===== config.mk =====
export PLATFORM = asap7
export DESIGN_NAME = config_loader
export DESIGN_NICKNAME = d
export VERILOG_FILES = /design/src/rtl/config_loader.sv
export SDC_FILE = /design/constraint.sdc
export NUM_CORES = 1
export LEC_CHECK = 0
export BUFFER_PORTS_ARGS = -buffer_cell BUFx2_ASAP7_75t_R
export CAP_MARGIN = 10
export CELL_PAD_IN_SITES_DETAIL_PLACEMENT = 0
export CELL_PAD_IN_SITES_GLOBAL_PLACEMENT = 1
export CORE_MARGIN = 2
export CORE_UTILIZATION = 47
export CORNER = TC
export DETAILED_ROUTE_END_ITERATION = 10
export GPL_ROUTABILITY_DRIVEN = 0
export PLACE_DENSITY = 0.83
export SKIP_CTS_REPAIR_TIMING = 1
export SLEW_MARGIN = 20
export SYNTH_ARGS = -nofsm -noshare
export SYNTH_HDL_FRONTEND = slang
export SYNTH_SLANG_ARGS = --single-unit
export TNS_END_PERCENT = 100

===== constraint.sdc =====
# times in ps, capacitances in fF
create_clock -name clk -period 315 [get_ports clk]
set_input_delay 31.5 -clock clk [delete_from_list [all_inputs] [get_ports clk]]
set_output_delay 31.5 -clock clk [all_outputs]
set_load 2 [all_outputs]

===== src/rtl/config_loader.sv =====
// config_loader: streams bitstream words LSB-first into a fabric scan chain.
// Build option: `define CFG_PARITY_EN adds the word_par port and the sticky parity error.
module config_loader #(
  parameter int WORD_WIDTH = 8,
  parameter int CHAIN_LEN  = 160
) (
  input  logic                  clk,
  input  logic                  rst_n,
  input  logic                  start,
  input  logic [WORD_WIDTH-1:0] word_in,
  input  logic                  word_valid,
`ifdef CFG_PARITY_EN
  input  logic                  word_par,
`endif
  output logic                  word_ready,
  output logic                  scan_out,
  output logic                  scan_en,
  output logic                  busy,
  output logic                  done,
  output logic                  err
);
  // state | meaning
  // IDLE  | no load pending; waits for start
  // FETCH | waiting on word_valid; chain holds
  // SHIFT | presenting one word's bits on scan_out, one per cycle
  // DONE  | whole chain loaded; done held until the next start

  localparam int CW = $clog2(CHAIN_LEN + 1);
  localparam int LW = $clog2(WORD_WIDTH + 1);
  localparam logic [CW-1:0] CHAIN_END = CW'(CHAIN_LEN);

  typedef enum logic [1:0] {IDLE, FETCH, SHIFT, DONE} state_t;

  state_t                state;
  logic [CW-1:0]         bit_cnt;
  logic [LW-1:0]         word_left;
  logic [WORD_WIDTH-1:0] shift_reg;
  logic [WORD_WIDTH-1:0] shift_nxt;
  logic [CW-1:0]         cnt_nxt;
  logic [LW-1:0]         word_bits;

  // The final word may be only partially used; its surplus high bits never shift out.
  always_comb begin
    shift_nxt = shift_reg >> 1;
    cnt_nxt   = bit_cnt + CW'(1);
    if ((CHAIN_LEN - int'(bit_cnt)) < WORD_WIDTH)
      word_bits = LW'(CHAIN_LEN - int'(bit_cnt));
    else
      word_bits = LW'(WORD_WIDTH);
  end

  always_ff @(posedge clk or negedge rst_n) begin
    if (!rst_n) begin
      state      <= IDLE;
      bit_cnt    <= '0;
      word_left  <= '0;
      shift_reg  <= '0;
      word_ready <= 1'b0;
      scan_out   <= 1'b0;
      scan_en    <= 1'b0;
      busy       <= 1'b0;
      done       <= 1'b0;
`ifdef CFG_PARITY_EN
      err        <= 1'b0;
`endif
    end else begin
      case (state)
        IDLE, DONE: begin
          if (start) begin
            state      <= FETCH;
            bit_cnt    <= '0;
            word_ready <= 1'b1;
            busy       <= 1'b1;
            done       <= 1'b0;
`ifdef CFG_PARITY_EN
            err        <= 1'b0;
`endif
          end
        end
        FETCH: begin
          if (word_valid) begin
`ifdef CFG_PARITY_EN
            if ((^word_in) != word_par) begin
              state      <= IDLE;
              err        <= 1'b1;
              word_ready <= 1'b0;
              busy       <= 1'b0;
            end else
`endif
            begin
              state      <= SHIFT;
              shift_reg  <= word_in;
              word_left  <= word_bits;
              word_ready <= 1'b0;
              scan_en    <= 1'b1;
              scan_out   <= word_in[0];
            end
          end
        end
        SHIFT: begin
          bit_cnt <= cnt_nxt;
          if (word_left == LW'(1)) begin
            scan_en  <= 1'b0;
            scan_out <= 1'b0;
            if (cnt_nxt == CHAIN_END) begin
              state <= DONE;
              busy  <= 1'b0;
              done  <= 1'b1;
            end else begin
              state      <= FETCH;
              word_ready <= 1'b1;
            end
          end else begin
            word_left <= word_left - LW'(1);
            shift_reg <= shift_nxt;
            scan_out  <= shift_nxt[0];
          end
        end
        default: state <= IDLE;
      endcase
    end
  end

`ifndef CFG_PARITY_EN
  assign err = 1'b0;
`endif

endmodule


== Yosys cells after proc, flatten, opt, wreduce, memory -nomap -nowiden ==
Cells that the tools add are included.
Widths: inputs -> output; s select.
Operators by class
  $add $sub $neg: 3
  order comparisons: 1
  eq/ne operators: 11
  muxes and demuxes: 32
  reduce and logical (&&, ||, !) cells: 11
Operators with widths (number)
  $lt 32x5->1 const B: 1
  $pmux 8 s2: 2
  $mux 8: 3
  $mux 1: 13
  $mux 4: 3
  $ne 2x2->1 const B: 6
  $reduce_and 3->1: 3
  $sub 8x8->9 const A: 1
  $add 8x1->8 const B: 1
  $eq 8x8->1 const B: 1
  $mux 2: 4
  $pmux 1 s2: 4
  $pmux 4 s2: 1
  $reduce_and 4->1: 2
  $pmux 2 s3: 1
  $eq 2x2->1 const B: 2
  $eq 4x1->1 const B: 1
  $reduce_and 2->1: 2
  $reduce_bool 2->1: 2
  $sub 4x1->4 const B: 1
  $pmux 1 s3: 1
  $eq 2x1->1 const B: 1
  $logic_not 2->1: 1
  $reduce_or 2->1: 1
Storage, ports and cells
  bits in registers: 27
  input port bits: 12
  output and inout bits: 6
  word-level logic and storage cells: 67

== Depth between registers and ports, before layout ==
Gate-level depths: netlist (run 1).
  depth in word-level cells: 5
  mapped depth: 6
  gate-level depth less buffers: 5

== Worst setup path after synthesis (run 1) ==
No wires, ideal clock.
  path type: reg-to-reg
  start point: reg bit_cnt[1]
  end point: reg bit_cnt[7]
  library setup time: 8.6 ps
  data arrival time: 259.5 ps
  required time: 306.4 ps
  slack: 46.9 ps
  cell stages (with the launch flop): 6
  path buffers: 0
  clock period less this slack: 268.1 ps
  cells stage by stage: DFFASRHQNx1 > OR3x1 > OR4x1 > OR2x2 > OA211x2 > AO21x2
Between the ends
  cells in the longest elaborated chain, start to end: 2
RTL lines
  from (decl): RTL line 35  | logic [CW-1:0] bit_cnt;
  from (signal assigned): RTL line 101  | bit_cnt <= cnt_nxt;
  $add 8x1->8: RTL line 45  | cnt_nxt = bit_cnt + CW'(1);
  $pmux 8 s2: RTL line 67  | case (state)
Every way passes these cells.
A chain may end at the register's enable or synchronous reset.

== Worst setup path in the final report (run 1) ==
  start point: reg state[1]
  end point: reg word_left[0]
Between the ends
  cells in the longest elaborated chain, start to end: 3
  elaborated cells on any way between the ends: 7
  classes of those cells: eq/ne (4); mux (1); reduce/logical (2)
RTL lines
  from (decl): RTL line 34  | state_t state;
  from (signal assigned): RTL line 54  | state <= IDLE;
  from (signal assigned): RTL line 70  | state <= FETCH;
  from (signal assigned): RTL line 91  | state <= SHIFT;
  $eq 2x2->1 / $eq 2x1->1 (equally long branches): RTL line 67
  $ne 2x2->1 (no line) / $reduce_bool 2->1 (equally long branches)
  $reduce_and 3->1 (no line)
  to (signal assigned): RTL line 93  | word_left <= word_bits;
  to (signal assigned): RTL line 114  | word_left <= word_left - LW'(1);
  to (decl): RTL line 36  | logic [LW-1:0] word_left;
Parallel ways exist; a longest one is shown, timed or not.

==> run summary, run 1 <==
status: complete, no violations
Syn-to-layout area delta: 19.6%
DR WL M4: 33 µm
Setup Skew: 6.17 ps
fill count: 245
fin nets: 204
Final ANT Viol Nets: 0
DRT M2 WL: 145 µm
share of cells above drive strength 1: 28.3%
Worst-Margin Slew: 118 ps
CP Launch Type: flip-flop
Leak Pwr: 16.5 nW
post-layout min period: 271 ps
DR WL M3: 181 µm
row cnt: 24
Power per Cell Area: 17300 nW/µm²
clk slew on worst S/H paths: 44 ps
Peak Freq: 3.69 GHz
CP Data Arrival Time: 303 ps
Min-Delay Path Class: primary input to asynchronous set/reset pin
Worst EP required: 347 ps
post-DP HPWL: 292 µm
WHS: 5.33 ps
Antenna Cells: 0
first-pass detailed-route iteration total: 3
post-synthesis average cell area: 0.145 µm²
FF+latch count, synth: 26
area fraction of the dominant cell type after synthesis: 46.7%
cell area after synthesis: 21.1 µm²
max-slew violations: 0
Max clock buf depth: 2
first-pass GRT wire length: 621 µm
max FFs per register: 8
Cell variety after synth: 28
Starting Density: 49.0%
die area: 114 µm²
Sink Count: 26
chip width: 10.7 µm
number of DRC markers in iteration 0: 16
top fanout value on the critical path: 9
Final Hold Viols: 0
CTS tree: done
Syn Inst Count: 145
Max Cap Viol: 0
Ys Warns: 1
worst vdd ir: 3.75 mV
CTS Buf Count: 3
Remaining Overflow, GRT: 0
RSZ-0062 raised after global routing: no
R2R cell count: 5
Core Region: 43.0 µm²
final worst-path cycle share: 86.1%
Worst Setup End Kind: flip-flop
routed length per instance: 1.57 µm
Setup Viol. Count Final: 0
synth top area cells: DFFASRHQNx1 47%, OA211x2 5.5%, NAND2x1 5.4%
Routed WL: 376 µm
register area share after synthesis: 46.7%
H-tree level count: 1
CP Class: flip-flop to flip-flop
# DRC: 0
largest area contributor in the netlist: DFFASRHQNx1
vias after detailed routing: 1438
die height: 10.7 µm
Root Driver: BUFx2
gr usage total: 4.17%
final setup TNS: 0 ps
IO Port Bufs: 16
vias per cell: 6.02
vias in the first global route: 1355
IO Count: 18
largest net degree at the start of global routing: 27
Worst slew margin: 63.0%
Skew-Pair Late Insertion Delay: 52 ps
## cell type report
cell class / count / area (µm²) / share of cell area (%)
inverter: 17 / 0.744 / 2.95
tie: 27 / 1.18 / 4.68
tap: 48 / 1.40 / 5.55
sequential: 26 / 9.86 / 39.1
multi-input combinational: 93 / 9.81 / 38.9
clock buffer: 4 / 0.394 / 1.56
timing repair buffer: 24 / 1.84 / 7.28
## path summary, 6_finish.rpt
| path | from | end | slack (ps) |
|---|---|---|---|
| worst max-delay path | state[1]$_DFFE_PN0P_ | word_left[0]$_DFFE_PN0P_ | 44 |
| worst min-delay path | rst_n | shift_reg[4]$_DFFE_PN0P_ | 5 |
| worst max register to register | state[1]$_DFFE_PN0P_ | word_left[0]$_DFFE_PN0P_ | 44 |
| worst min register to register | shift_reg[2]$_DFFE_PN0P_ | shift_reg[2]$_DFFE_PN0P_ | 56 |
| max in group asynchronous | rst_n | bit_cnt[3]$_DFFE_PN0P_ | 278 |
| min in group clk | word_in[7] | shift_reg[7]$_DFFE_PN0P_ | 11 |
## power breakdown
group	internal [W]	total (W)	switching, W
sequential	0.000137	0.000167	0.0000308
combinational	0.000103	0.000219	0.000116
clock	0.0000205	0.0000495	0.0000289
total	0.000260	0.000436	0.000175
## placed cells by master (no fill, tap or decap)
master	synthesis	final
NOR2x1	3	3
AND2x2	4	4
XOR2x2	1	1
OAI21x1	5	5
AOI22x1	1	1
AO21x2	1	1
AO22x1	2	2
OR2x2	2	2
OAI22x1	2	2
XNOR2x2	4	4
OR3x1	8	8
AOI21x1	9	9
NAND2x1	13	13
AND3x1	10	10
AO32x1	1	1
BUFx3	0	6
TIELOx1	1	1
DFFASRHQNx1	26	26
OR4x1	2	2
OA211x2	10	10
AO21x1	8	8
AND4x1	1	1
TIEHIx1	1	26
MAJx2	1	1
BUFx2	6	21
AOI211x1	2	2
OA21x2	3	3
BUFx8	0	1
INVx1	17	17
## logic make-up (layout without fill, tap and decap cells)
logic type | Yosys count | count (layout) | share of synthesized area [%]
AOI/OAI and AO/OA | 44 | 44 | 24.1
and+or+nand+nor | 43 | 43 | 18.0
DFF | 26 | 26 | 46.7
buffers and inverters | 24 | 45 | 6.29
xor gates and xnor gates | 5 | 5 | 3.80
other | 2 | 27 | 0.415
adders and majority gates | 1 | 1 | 0.622
## metrics by stage
stage,util (%),power (W),cell area (µm²),setup WS [ps],instances
floorplan,-,0.000360,22.2,46.9,170
global placement,57.4,0.000386,24.7,51.8,233
finish,58.6,0.000436,25.2,43.9,239
global route,58.6,0.000455,25.2,31.1,239
detailed placement,57.4,0.000390,24.7,48.1,233
CTS,58.3,0.000437,25.1,43.3,237
## cells in the mapped netlist
master,count
AND2x2,4
AND3x1,10
AND4x1,1
AO21x1,8
AO21x2,1
AO22x1,2
AO32x1,1
AOI211x1,2
AOI21x1,9
AOI22x1,1
BUFx2,6
BUFx6f,1
DFFASRHQNx1,26
INVx1,17
MAJx2,1
NAND2x1,13
NOR2x1,3
OA211x2,10
OA21x2,3
OAI21x1,5
OAI22x1,2
OR2x2,2
OR3x1,8
OR4x1,2
TIEHIx1,1
TIELOx1,1
XNOR2x2,4
XOR2x2,1
## per-layer routing
layer	vias up	part of all wire [%]	global-route usage, %
M6	0	0	0
M2	803	39	9.35
M7	-	0	0
M4	11	8.8	1.76
M3	63	48	7.67
M1	561	-	-
M5	0	4.0	1.62
## critical path, stage by stage (launching register included)
cell and delay, ps:
DFFASRHQNx1 78, INVx1 33, OR3x1 42, OAI21x1 35, OA211x2 49, AOI211x1 14
No activity file was read; power rests on OpenSTA's default activity.
==> run 2: changes to the inputs <==
--- a/config.mk
+++ b/config.mk
@@ -15,6 +15,7 @@
 export DETAILED_ROUTE_END_ITERATION = 10
 export GPL_ROUTABILITY_DRIVEN = 0
 export PLACE_DENSITY = 0.83
+export REMOVE_ABC_BUFFERS = 1
 export SKIP_CTS_REPAIR_TIMING = 1
 export SLEW_MARGIN = 20
 export SYNTH_ARGS = -nofsm -noshare
==> run 2 against run 1 <==
Against the previous run:
- register-to-register slack got worse by 6 ps
- global-route usage grew 0.083 points
- wire length rose by 2.1%
- first-iteration DRC count grew to 2.5 times the previous value
- sequential cell count is the same
- fmax is 2.2% lower
- worst setup slack got worse by 6.2 ps
- final cell count is 0.84% lower
- count of clock-buffer cells in the layout is the same
- largest power group unchanged
==> run summary, run 2 (synthesis results as in run 1) <==
crit path cell chain: INVx1, AND4x1, OAI21x1, OA211x2, AOI21x1
CTS tree: done
max-slew violations: 0
Skew-Pair Late Insertion Delay: 51 ps
first-pass GRT wire length: 629 µm
first-pass detailed-route iteration total: 3
worst r2r src: word_left[0]$_DFFE_PN0P_
Worst-Margin Slew: 115 ps
share of cells above drive strength 1: 27.5%
H-tree level count: 1
Root Driver: BUFx2
Final Hold Viols: 0
final worst-path cycle share: 88.0%
IO Count: 18
CP Data Arrival Time: 310 ps
Buf+Inv Stages, Crit Path: 1
worst vdd ir: 3.58 mV
Worst Setup End Kind: flip-flop
post-DP HPWL: 297 µm
post-route insts no fill: 237
top fanout value on the critical path: 9
dpl cells: 231
gr usage total: 4.25%
post-layout min period: 277 ps
vias in the first global route: 1328
Sink Count: 26
vias per cell: 6.14
clk slew on worst S/H paths: 44 ps
top layer in use: M5
vias after detailed routing: 1455
Setup Viol. Count Final: 0
FF-to-FF End: shift_reg[4]$_DFFE_PN0P_
Power per Cell Area: 17400 nW/µm²
Routed WL: 384 µm
Min-Delay Path Class: primary input to asynchronous set/reset pin
Top delay family on crit path: compound AO/OA/AOI/OAI gates
CTS Buf Count: 3
Setup Skew: 4.81 ps
Core Region: 43.0 µm²
R2R cell count: 5
Starting Density: 49.0%
die height: 10.7 µm
fin nets: 202
Worst EP required: 348 ps
largest net degree at the start of global routing: 27
Antenna Cells: 0
Syn-to-layout area delta: 19.1%
status: complete, no violations
IO Port Bufs: 16
DR WL M4: 36 µm
DR WL M3: 193 µm
Peak Freq: 3.61 GHz
DRT M2 WL: 145 µm
Remaining Overflow, GRT: 0
CP Class: flip-flop to flip-flop
most frequent cells in the layout: 26 x DFFASRHQNx1, 26 x TIEHIx1, 21 x BUFx2, 17 x INVx1, 13 x NAND2x1
CP max stage delay: 77 ps
Max clock buf depth: 2
Max stage delay cell, worst path: DFFASRHQNx1
final core occ: 58.3%
max FFs per register: 8
die area: 114 µm²
R2R setup slack: 38 ps
CP Launch Type: flip-flop
Final ANT Viol Nets: 0
Worst slew margin: 64.0%
row cnt: 24
RSZ-0062 raised after global routing: no
routed length per instance: 1.62 µm
# DRC: 0
Setup WS post-layout: 37.7 ps
chip width: 10.7 µm
number of DRC markers in iteration 0: 40
Post-Place Setup Slack: 42.4 ps
final setup TNS: 0 ps
Leak Pwr: 16.3 nW
Max Cap Viol: 0
## run 2: cell types whose count changed in the layout (fill, tap and decap cells not counted)
cell,delta
BUFx6f,+1
BUFx3,-3
## run 2: worst register-to-register path: stages (launching register included)
cell	delay, ps
DFFASRHQNx1	77
INVx1	28
AND4x1	56
OAI21x1	33
OA211x2	51
AOI21x1	14
## run 2: cell type report
type                            instances  area, µm²
Inverter                               17      0.744
Fill cell                             225       17.9
Sequential cell                        26       9.86
Tie cell                               27       1.18
Multi-Input combinational cell         93       9.81
Tap cell                               48       1.40
Clock buffer                            4      0.394
Timing Repair Buffer                   22       1.72
## run 2: power breakdown
part / switching (W) / leakage (nW) / internal [W]
clock network: 0.0000293 / 0.443 / 0.0000206
logic: 0.000117 / 11.4 / 0.000102
registers: 0.0000307 / 4.45 / 0.000137
total: 0.000177 / 16.3 / 0.000259
## run 2: metrics by stage
stage                     total power [W]  hold WS (ps)  area, µm²
after floorplan                  0.000347          10.3       21.6
after detailed placement         0.000388          54.6       24.6
after global placement           0.000382          54.5       24.6
after global routing             0.000453          6.32       25.1
final                            0.000436          4.17       25.1
after CTS                        0.000436         -8.38       25.0
## run 2: how the worst max path moves through the flow
stage	from	endpoint	slack [ps]	cells after the start
2_1_floorplan	state[1]$_DFFE_PN0P_	word_left[0]$_DFFE_PN0P_	20	5
3_3_place_gp	word_left[0]$_DFFE_PN0P_	word_left[0]$_DFFE_PN0P_	50	5
3_5_place_dp	word_left[0]$_DFFE_PN0P_	word_left[0]$_DFFE_PN0P_	42	5
4_1_cts	word_left[0]$_DFFE_PN0P_	shift_reg[4]$_DFFE_PN0P_	39	5
5_1_grt	word_left[0]$_DFFE_PN0P_	shift_reg[3]$_DFFE_PN0P_	26	5
6_report	word_left[0]$_DFFE_PN0P_	shift_reg[4]$_DFFE_PN0P_	38	5
## run 2: per-layer routing
metal,up-vias,GRT usage (%)
M1,557,-
M2,812,9.43
M3,73,8.38
M4,13,1.72
M5,0,1.11
M6,0,0
M7,-,0
